**src/rtl/seven_segment_scanner.sv**
```systemverilog
`default_nettype none
// ============================================================================
// Module      : seven_segment_scanner
// Description : Time-multiplexed hex driver for a multi-digit common-anode
//               7-segment display with leading-zero blanking and guard time.
// Revision    : 1.0 - initial release
// ============================================================================
module seven_segment_scanner #(
    parameter int DIGITS        = 4,
    parameter int REFRESH_DIV   = 1000,
    parameter int GUARD         = 16,
    parameter int ACTIVE_LOW_AN = 1,
    localparam int IDX_W        = (DIGITS > 1) ? $clog2(DIGITS) : 1
) (
    input  logic                  clk,
    input  logic                  reset,
    input  logic [4*DIGITS-1:0]   value,
    input  logic [DIGITS-1:0]     dp_in,
    input  logic                  load,
    input  logic                  blank_leading,
    input  logic                  enable,
    output logic [6:0]            segments,
    output logic                  dp,
    output logic [DIGITS-1:0]     anodes,
    output logic [IDX_W-1:0]      digit_idx
);

    localparam int                CNT_W      = $clog2(REFRESH_DIV);
    localparam logic [CNT_W-1:0]  c_cnt_last = CNT_W'(REFRESH_DIV - 1);
    localparam logic [CNT_W-1:0]  c_guard    = CNT_W'(GUARD);
    localparam logic [IDX_W-1:0]  c_idx_last = IDX_W'(DIGITS - 1);
    localparam logic [DIGITS-1:0] c_an_off   = (ACTIVE_LOW_AN != 0) ? {DIGITS{1'b1}} : {DIGITS{1'b0}};
    localparam logic [6:0]        c_seg_off  = 7'b1111111;

    logic [4*DIGITS-1:0] shadow_q,    shadow_d;
    logic [DIGITS-1:0]   shadow_dp_q, shadow_dp_d;
    logic [CNT_W-1:0]    cnt_q,       cnt_d;
    logic [IDX_W-1:0]    idx_q,       idx_d;
    logic [6:0]          seg_q,       seg_d;
    logic                dp_q,        dp_d;
    logic [DIGITS-1:0]   an_q,        an_d;

    logic [3:0]          w_nibble;
    logic                w_upper_zero;
    logic                w_blank;
    logic                w_in_guard;
    logic [DIGITS-1:0]   w_onehot;

    // Segment order is g..a, active low.
    function automatic logic [6:0] hex_to_seg(input logic [3:0] h);
        logic [6:0] s;
        case (h)
            4'h0: s = 7'b1000000;
            4'h1: s = 7'b1111001;
            4'h2: s = 7'b0100100;
            4'h3: s = 7'b0110000;
            4'h4: s = 7'b0011001;
            4'h5: s = 7'b0010010;
            4'h6: s = 7'b0000010;
            4'h7: s = 7'b1111000;
            4'h8: s = 7'b0000000;
            4'h9: s = 7'b0010000;
            4'hA: s = 7'b0001000;
            4'hB: s = 7'b0000011;
            4'hC: s = 7'b1000110;
            4'hD: s = 7'b0100001;
            4'hE: s = 7'b0000110;
            default: s = 7'b0001110;
        endcase
        return s;
    endfunction

    always_comb begin
        shadow_d    = shadow_q;
        shadow_dp_d = shadow_dp_q;
        cnt_d       = cnt_q;
        idx_d       = idx_q;
        if (load) begin
            shadow_d    = value;
            shadow_dp_d = dp_in;
        end
        if (enable) begin
            if (cnt_q == c_cnt_last) begin
                cnt_d = '0;
                idx_d = (idx_q == c_idx_last) ? '0 : idx_q + 1'b1;
            end else begin
                cnt_d = cnt_q + 1'b1;
            end
        end
    end

    always_comb begin
        w_nibble     = shadow_q[4*idx_q +: 4];
        w_upper_zero = 1'b1;
        // A digit is a leading zero only if it and every more-significant nibble are zero.
        for (int j = 0; j < DIGITS; j++) begin
            if ((j >= int'(idx_q)) && (shadow_q[4*j +: 4] != 4'h0)) begin
                w_upper_zero = 1'b0;
            end
        end
        w_blank    = blank_leading && (idx_q != '0) && w_upper_zero;
        w_in_guard = (cnt_q < c_guard);
        w_onehot   = DIGITS'(1) << idx_q;

        seg_d = c_seg_off;
        dp_d  = 1'b1;
        an_d  = c_an_off;
        if (enable && !w_in_guard) begin
            an_d  = (ACTIVE_LOW_AN != 0) ? ~w_onehot : w_onehot;
            seg_d = w_blank ? c_seg_off : hex_to_seg(w_nibble);
            dp_d  = ~shadow_dp_q[idx_q];
        end
    end

    always_ff @(posedge clk) begin
        if (reset) begin
            shadow_q    <= '0;
            shadow_dp_q <= '0;
            cnt_q       <= '0;
            idx_q       <= '0;
            seg_q       <= c_seg_off;
            dp_q        <= 1'b1;
            an_q        <= c_an_off;
        end else begin
            shadow_q    <= shadow_d;
            shadow_dp_q <= shadow_dp_d;
            cnt_q       <= cnt_d;
            idx_q       <= idx_d;
            seg_q       <= seg_d;
            dp_q        <= dp_d;
            an_q        <= an_d;
        end
    end

    assign segments  = seg_q;
    assign dp        = dp_q;
    assign anodes    = an_q;
    assign digit_idx = idx_q;

endmodule
`default_nettype wire
```
**config.mk**
```make
export PLATFORM = asap7
export DESIGN_NAME = seven_segment_scanner
export DESIGN_NICKNAME = d
export VERILOG_FILES = /design/src/rtl/seven_segment_scanner.sv
export SDC_FILE = /design/constraint.sdc
export NUM_CORES = 1
export LEC_CHECK = 0
export ABC_AREA = 1
export BUFFER_PORTS_ARGS = -buffer_cell BUFx2_ASAP7_75t_R
export CAP_MARGIN = 0
export CORE_MARGIN = 1
export CORE_UTILIZATION = 52
export CORNER = BC
export DETAILED_ROUTE_END_ITERATION = 8
export PLACE_DENSITY_LB_ADDON = 0.25
export SLEW_MARGIN = 25
export SYNTH_ARGS = -nofsm -noshare
export SYNTH_HDL_FRONTEND = slang
export SYNTH_SLANG_ARGS = --single-unit
```
**constraint.sdc**
```tcl
# times in ps, capacitances in fF
create_clock -name clk -period 184 [get_ports clk]
set_input_delay 9.2 -clock clk [delete_from_list [all_inputs] [get_ports clk]]
set_output_delay 9.2 -clock clk [all_outputs]
set_load 2 [all_outputs]
```
Word level (Yosys, flattened, before mapping) --
Memories as Yosys holds them, arrays and structs flattened. A register that Yosys moved wholly into a read port is not among the register bits. Index checks and enable logic that the tools add are counted.
Storage, ports and cells: flip-flop bits (word level) 37, bits in read-only memories 112, memories 1, input port bits 25
Memory list:
- (name not given) | depth 16, width 7, read ports 1, clocked after Yosys merged registers in 1, write ports 0, RTL line 52 | case (h)
Cells by class: shifts and indexed selects 2, $lt $le $gt $ge 5, $add $sub $neg 2, bitwise logic cells 3, reduce and logical (&&, ||, !) cells 15, mux-type cells 8, equality and inequality tests 2
Operators by type and width (count):
- $reduce_bool 4->1 | 4
- $shiftx 16x5->4 | 1
- $add 10x1->10 const B | 1
- $eq 10x10->1 const B | 1
- $lt 10x5->1 const B | 1
- $mux 10 | 1
- $logic_and 1x1->1 | 6
- $mux 1 | 5
- $ge 1x2->1 const A | 2
- $not 4->4 | 1
- $shl 1x2->4 const A | 1
- $lt 2x3->1 const B | 1
- $reduce_or 3->1 | 1
- $add 2x1->2 const B | 1
- $bmux 1 s2 | 1
- $eq 2x2->1 const B | 1
- $ge 2x2->1 const A | 1
- $mux 2 | 1
- $not 1->1 | 2
- $reduce_and 2->1 | 1
- $reduce_bool 2->1 | 1
- $reduce_or 2->1 | 1
- $logic_not 1->1 | 1

Longest topological paths before layout --
Gate-level depths: netlist of run 1.
depth in word-level cells 8, depth in mapped cells 11, mapped depth without buffers 9

Worst setup path after synthesis of run 1 --
No wires, ideal clock.
path kind flip-flop to flip-flop, start reg idx_q[0] (netlist: digit_idx[0]), end reg seg_q[0] (netlist: segments[0]), stages on the path, launching flop included 10, arrival 170.7 ps, setup time 15.3 ps, setup slack -2.0 ps, path buffers 2, period minus slack after synthesis 186.0 ps, cell sequence DFFHQNx1 -> BUFx6f -> INVx6 -> BUFx12f -> NOR2x2 -> OAI21x1 -> NAND2x2 -> XOR2x2 -> AOI21x1 -> NAND2x2
Between the ends: cells in the longest elaborated chain, start to end 8, elaborated cells on any way between the ends 15, classes of those cells order compare (3); shift (1); mux (4); reduce/logical (7)
Ends and longest elaborated chain:
- start, declared | RTL line 38 | logic [IDX_W-1:0] idx_q, idx_d;
- start signal, assigned | RTL line 128 | idx_q <= idx_d;
- $ge 1x2->1 | RTL line 97 | if ((j >= int'(idx_q)) && (shadow_q[4*j +: 4] != 4'h0)) begin
- $logic_and 1x1->1 | RTL line 97
- $mux 1 (4 in series) | RTL line 97
- $logic_and 1x1->1 | RTL line 101 | w_blank = blank_leading && (idx_q != '0) && w_upper_zero;
- $reduce_or 3->1 (no line)
- end, declared | RTL line 39 | logic [6:0] seg_q, seg_d;
Parallel ways exist; a longest one is shown, timed or not. A chain may end at the register's enable or synchronous reset.

Final worst setup path of run 1 --
start reg idx_q[0] (netlist: digit_idx[0]), end reg seg_q[3] (netlist: segments[3])
The elaborated chain is that of the path after synthesis.

==> flow_summary.yaml, run 1 <==
drt:
  drt-m2-wl_um: 269
  firstDrtPassIters: 2
  wl_m4_um: 46
  route.detailed.drc: 0
  wl_per_cell_um: 1.35
  ant_nets: 0
  vias: 2703
  m3_length_um: 302
  viasPerCell: 5.74
  wl_um: 636
  drt_iter0_drc: 31
finish:
  fin_area_um2: 47.7
  fin_nets: 435
  final_cell_mix: "BUFx2, DFFHQNx1, INVx1"
  multiInputGateArea_um2: 20.3
  drive_gt1_share_pct: 49.9
  register_area_um2: 12.8
  antennaDiodeCount: 0
  fill_cells: 379
  final_util_pct: 70.8
  final_common_cell: "BUFx2"
  syn_to_final_growth_pct: 31.3
power:
  clock_power_share_pct: 31.8
  ir_drop_mv: 6.48
  p_int_w: 0.000573
  p_comb_share_pct: 19.8
  switching_share_pct: 27.6
  p_sw_w: 0.000218
  leakage_nw: 32.2
  power_per_cell_area_nw_per_um2: 16600
  total_power_w: 0.000792
  seq_power_share_pct: 48.4
grt:
  grt_util_all_layers_pct: 7.61
  grt-ovfl-total: 0
  grt_max_degree: 29
  grt_pass1_vias: 2538
  grt_pass1_wl_um: 1090
clock_network:
  clock-root-buffer: "BUFx2"
  numCtsBuffers: 5
  path_clk_slew_ps: 33
  cts.sinks: 44
  cts_buffer_depth: 2
  worstSkewPairLatency_ps: 42
  cts_tree: "built"
  htree_levels: 2
die:
  ios: 39
  fp.dieW_um: 10.4
  die_area_um2: 107
  initial_core_util_pct: 53.9
  die-height_um: 10.4
  row_count: 30
  core_um2: 67.4
worst_setup_path:
  startpoint: "digit_idx[0]"
  path_class: "reg -> reg"
  cp-end-kind: "register"
  cp.required_ps: 217
  worstPathArrival_ps: 222
  startpoint_type: "register"
  worstReg2RegStart: "digit_idx[0]"
  cp_max_fo: 10
logic_synthesis:
  synth.net_count: 320
  ys_types: 29
  avgSynthCellArea_um2: 0.123
  ys_ff_latch: 44
  netlist_instances: 295
  synth_warnings: 1
  ys_seq_area_share_pct: 35.4
  synth.cell_area_um2: 36.3
sta:
  drv_slew: 0
  worstMarginPinSlew_ps: 71.1
  fin_worst_skew_ps: 4.07
  rsz0062_at_grt: "true"
  post-route-min-period_ps: 189
  hold_violations: 0
  finalCritPeriodShare_pct: 103
  fmax_mhz: 5290
  finalSetupViolCount: 4
  maxSlewHeadroom_pct: 77.8
  postLayoutSetupSlackWorst_ps: -5.20
worst_hold_path:
  hp-start: "value[10]"
  hp-class: "in -> reg"
flow_run:
  drv_cap: 0
placement:
  dpl.hpwl_um: 479
  io_buffers: 38
  place_area_um2: 42.3
  place_congestion: 0.568
outcome:
  status: "finished, violations left"
  violations: "negative setup slack"
power groups by stage:
stage          registers [W]  logic (W)  clock network (W)
2_1_floorplan       0.000395   0.000102                  0
3_3_place_gp        0.000397   0.000130                  0
3_5_place_dp        0.000396   0.000131                  0
4_1_cts             0.000383   0.000153           0.000254
5_1_grt             0.000384   0.000163           0.000264
6_report            0.000383   0.000156           0.000252
logic make-up (layout without fill, tap and decap cells):
logic type / after synthesis / count (layout) / share of synthesized area [%]
buffers and inverters: 59 / 175 / 9.68
DFF: 44 / 44 / 35.4
and+or+nand+nor: 114 / 114 / 31.4
xor gates and xnor gates: 1 / 1 / 0.442
AOI/OAI and AO/OA: 77 / 77 / 23.1
worst paths after layout:
kind	end	slack (ps)	cells after the start
worst min-delay path	shadow_q[10]	2	4
worst max register to register	segments[3]	-5	10
worst max-delay path	segments[3]	-5	10
worst min register to register	cnt_q[0]	49	2
through the flow:
step	setup TNS, ps	cells	setup slack (ps)	hold slack (ps)
after CTS	-6.26	464	-3.29	1.29
after floorplan	-2.20	295	-0.924	13.8
after detailed placement	-12.1	411	-3.81	26.0
after global placement	-0.630	411	-0.340	26.0
after global routing	-54.5	471	-11.6	0.106
final	-9.88	471	-5.20	1.84
cells in the mapped netlist:
cell / number / area, µm²
INVx2: 5 / 0.292
BUFx3: 2 / 0.175
INVx6: 1 / 0.117
AND3x1: 7 / 0.612
OAI21x1: 14 / 1.63
AO32x1: 1 / 0.117
NAND3x1: 3 / 0.481
XOR2x2: 1 / 0.160
INVx3: 1 / 0.0729
AO22x1: 2 / 0.262
NOR2x1: 30 / 2.62
BUFx2: 5 / 0.365
NAND2x1: 37 / 3.24
OR2x2: 1 / 0.0875
OA211x2: 9 / 1.05
AOI21x1: 18 / 2.10
DFFHQNx1: 44 / 12.8
OR5x1: 1 / 0.117
OA21x2: 23 / 2.35
NOR2x2: 11 / 1.60
BUFx6f: 3 / 0.437
NAND2x2: 7 / 1.02
INVx1: 41 / 1.79
AND4x1: 2 / 0.204
OR4x1: 2 / 0.204
BUFx12f: 1 / 0.262
AO21x1: 10 / 0.875
AND2x2: 12 / 1.05
NOR3x1: 1 / 0.160
sequential cells by signal (all words and copies together), names as in the netlist:
register and flops:
dp 1, shadow_dp_q 4, cnt_q 10, digit_idx 2, shadow_q 16, segments 7
anodes 4
worst max-delay path, stage by stage (launching register included):
cell and delay (ps):
DFFHQNx1 46, BUFx6f 20, INVx8 9, NOR2x2 8, OAI21x1 11, NAND2x2 20, BUFx3 18, NAND3x1 10
NAND2x1 13, AOI21x1 11, NAND2x2 9
layout make-up:
type	count	share of cell area, %
multi-input combinational	192	42.6
sequential	44	27.0
timing repair buffer	119	19.9
inverter	48	4.86
tap	60	3.67
clock buffer	6	1.68
clock inverter	2	0.398
what timing repair did:
| action | CTS | global route |
|---|---|---|
| hold buffers | 43 | 2 |
| endpoints found under the setup margin | 5 | 7 |
| endpoints found under the hold margin | 26 | 2 |
| pin swaps | 8 | 5 |
| gates resized for setup | 12 | 0 |
| setup buffers | 1 | 5 |
| cloned | 1 | 0 |
routing by layer:
metal / GRT usage (%) / part of all wire (%) / vias up
M1: - / - / 1167
M2: 17.7 / 42 / 1398
M3: 14.8 / 47 / 119
M4: 2.42 / 7.2 / 19
M5: 2.05 / 2.8 / 0
M6: 0 / 0 / 0
M7: 0 / 0 / -
No activity file was read; power rests on OpenSTA's default activity.
==> run 2: changes to the inputs <==
--- a/config.mk
+++ b/config.mk
@@ -5,11 +5,10 @@
 export SDC_FILE = /design/constraint.sdc
 export NUM_CORES = 1
 export LEC_CHECK = 0
-export ABC_AREA = 1
 export BUFFER_PORTS_ARGS = -buffer_cell BUFx2_ASAP7_75t_R
 export CAP_MARGIN = 0
 export CORE_MARGIN = 1
-export CORE_UTILIZATION = 52
+export CORE_UTILIZATION = 51
 export CORNER = BC
 export DETAILED_ROUTE_END_ITERATION = 8
 export PLACE_DENSITY_LB_ADDON = 0.25
==> flow_summary.yaml, run 2 <==
logic_synthesis:
  synth_area_leaders: "DFFHQNx1, OA211x2, NAND2x1"
  avgSynthCellArea_um2: 0.135
  ys.flop_type: "DFFHQNx1"
  synth.net_count: 266
  synthArstFlopShare_pct: 0
  ys_types: 36
  netlist_instances: 241
  synth_warnings: 1
  synth_area_leader_cell: "DFFHQNx1"
  yosysMostFrequentCell: "DFFHQNx1"
  synth.cell_area_um2: 32.5
  yosys.area.top_type_share_pct: 39.4
  ys_top_cells_by_count: "DFFHQNx1, NAND2x1, INVx1"
  ys_seq_area_share_pct: 39.4
  ys_ff_latch: 44
finish:
  fin_nets: 370
  fin_area_um2: 42.8
  antennaDiodeCount: 0
  largest_reg_flops: 16
  final_common_cell: "BUFx2"
  largest-register: "shadow_q"
  instances_no_fill: 404
  syn_to_final_growth_pct: 31.6
  drive_gt1_share_pct: 54.0
  final_cell_mix: "BUFx2, DFFHQNx1, INVx1, NAND2x1"
drt:
  m3_length_um: 266
  drt-m2-wl_um: 219
  wl_m4_um: 39
  route.detailed.drc: 0
  wl_per_cell_um: 1.35
  viasPerCell: 5.83
  vias: 2357
  wl_um: 544
  drt_iter0_drc: 57
  firstDrtPassIters: 4
  ant_nets: 0
sta:
  whs_ps: 2.40
  post-route-min-period_ps: 188
  rsz0062_at_grt: "true"
  maxSlewHeadroom_pct: 72.3
  fin_setup_tns_ps: -7.16
  finalCritPeriodShare_pct: 102
  drv_slew: 0
  postLayoutSetupSlackWorst_ps: -4.05
  finalSetupViolCount: 3
  fmax_mhz: 5320
  hold_violations: 0
  fin_worst_skew_ps: 5.24
  worstMarginPinSlew_ps: 88.8
outcome:
  status: "finished, violations left"
  violations: "negative setup slack"
worst_setup_path:
  cp_max_fo: 7
  slowest_delay_ps: 54
  cp.required_ps: 217
  critPathBufInv: 1
  cp-end-kind: "register"
  path_class: "reg -> reg"
  startpoint_type: "register"
  worstPathArrival_ps: 221
  crit_family: "simple AND/OR/NAND/NOR gates"
  path_cells: "BUFx6f, AND2x4, AO211x2, AND4x2, AND3x1, AO211x2"
  slowest_stage: "DFFHQNx2"
  cpMostUsedCell: "AO211x2"
power:
  switching_share_pct: 24.3
  clock_power_share_pct: 33.7
  seq_power_share_pct: 48.5
  ir_drop_mv: 4.82
  p_int_w: 0.000616
  power_per_cell_area_nw_per_um2: 19000
  leakage_nw: 28.3
  p_comb_share_pct: 17.8
  p_sw_w: 0.000197
die:
  initial_core_util_pct: 52.3
  die-height_um: 9.99
  core_um2: 62.2
  ios: 39
  die_area_um2: 99.7
  fp.dieW_um: 9.99
  row_count: 29
flow_run:
  drv_cap: 0
grt:
  grt_pass1_wl_um: 980
  grt-ovfl-total: 0
  grt_pass1_vias: 2387
  grt_util_all_layers_pct: 7.44
  grt_max_degree: 41
placement:
  place_congestion: 0.532
  place_ws_ps: -6.85
  dpl.hpwl_um: 396
  io_buffers: 38
  place_area_um2: 38.2
  dpl.cell_count: 352
clock_network:
  cts_tree: "built"
  numCtsBuffers: 5
  worstSkewPairLatency_ps: 42
  path_clk_slew_ps: 32
  clock-root-buffer: "BUFx2"
  cts.sinks: 44
  cts_buffer_depth: 2
  htree_levels: 2
worst_hold_path:
  hp-class: "in -> reg"
==> run 2: power groups by stage <==
stage / Clock, W / Combinational, W / Sequential, W
after floorplan: 0 / 0.0000915 / 0.000408
after global placement: 0 / 0.000121 / 0.000408
after detailed placement: 0 / 0.000122 / 0.000408
after CTS: 0.000277 / 0.000144 / 0.000395
after global routing: 0.000289 / 0.000151 / 0.000396
final: 0.000274 / 0.000145 / 0.000395
==> run 2: final timing paths <==
kind / startpoint / end / slack [ps] / cells past startpoint
hold reg to reg: cnt_q[0] / cnt_q[0] / 49 / 2
hold / removal: reset / cnt_q[3] / 2 / 4
setup reg to reg: digit_idx[0] / segments[0] / -4 / 6
setup / recovery: digit_idx[0] / segments[0] / -4 / 6
==> run 2: cells by family after synthesis <==
family / count (synthesis) / share of synthesized area, %
xor gates and xnor gates: 6 / 3.00
AOI/OAI and AO/OA: 54 / 23.2
adders and majority gates: 1 / 0.403
buffers and inverters: 46 / 8.47
and+or+nand+nor: 90 / 25.5
DFF: 44 / 39.4
==> run 2: per-stage QoR <==
stage,utilization [%],total power [W]
floorplan,-,0.000500
global placement,61.5,0.000529
detailed placement,61.5,0.000530
CTS,68.8,0.000816
global route,68.9,0.000836
finish,68.9,0.000813
==> run 2: layout make-up <==
type	count	area, µm²
inverter	33	1.47
multi-input combinational	151	17.2
sequential	44	12.8
timing repair buffer	110	8.50
clock buffer	8	1.11
tap	58	1.69
fill	314	19.3
==> run 2: worst register-to-register path: cells and delay by family, from the launching register on <==
kind | cells | stage delay (ps)
buf+inv | 1 | 19
flops | 1 | 54
simple gates | 3 | 73
compound gates | 2 | 35
==> run 2: per-layer routing <==
layer | GRT usage (%) | up-vias | part of all wire, %
M7 | 0 | - | 0
M6 | 0 | 0 | 0
M5 | 2.53 | 0 | 3.5
M4 | 3.00 | 23 | 7.2
M3 | 15.1 | 69 | 49
M2 | 15.6 | 1231 | 40
M1 | - | 1034 | -
==> run 2: repair_timing <==
| action | CTS | global route |
|---|---|---|
| setup endpoints to repair | 4 | 6 |
| endpoints found under the hold margin | 27 | 0 |
| setup buffers | 1 | 0 |
| gates resized for setup | 3 | 1 |
| hold buffers | 43 | 0 |
| pin swaps | 5 | 0 |
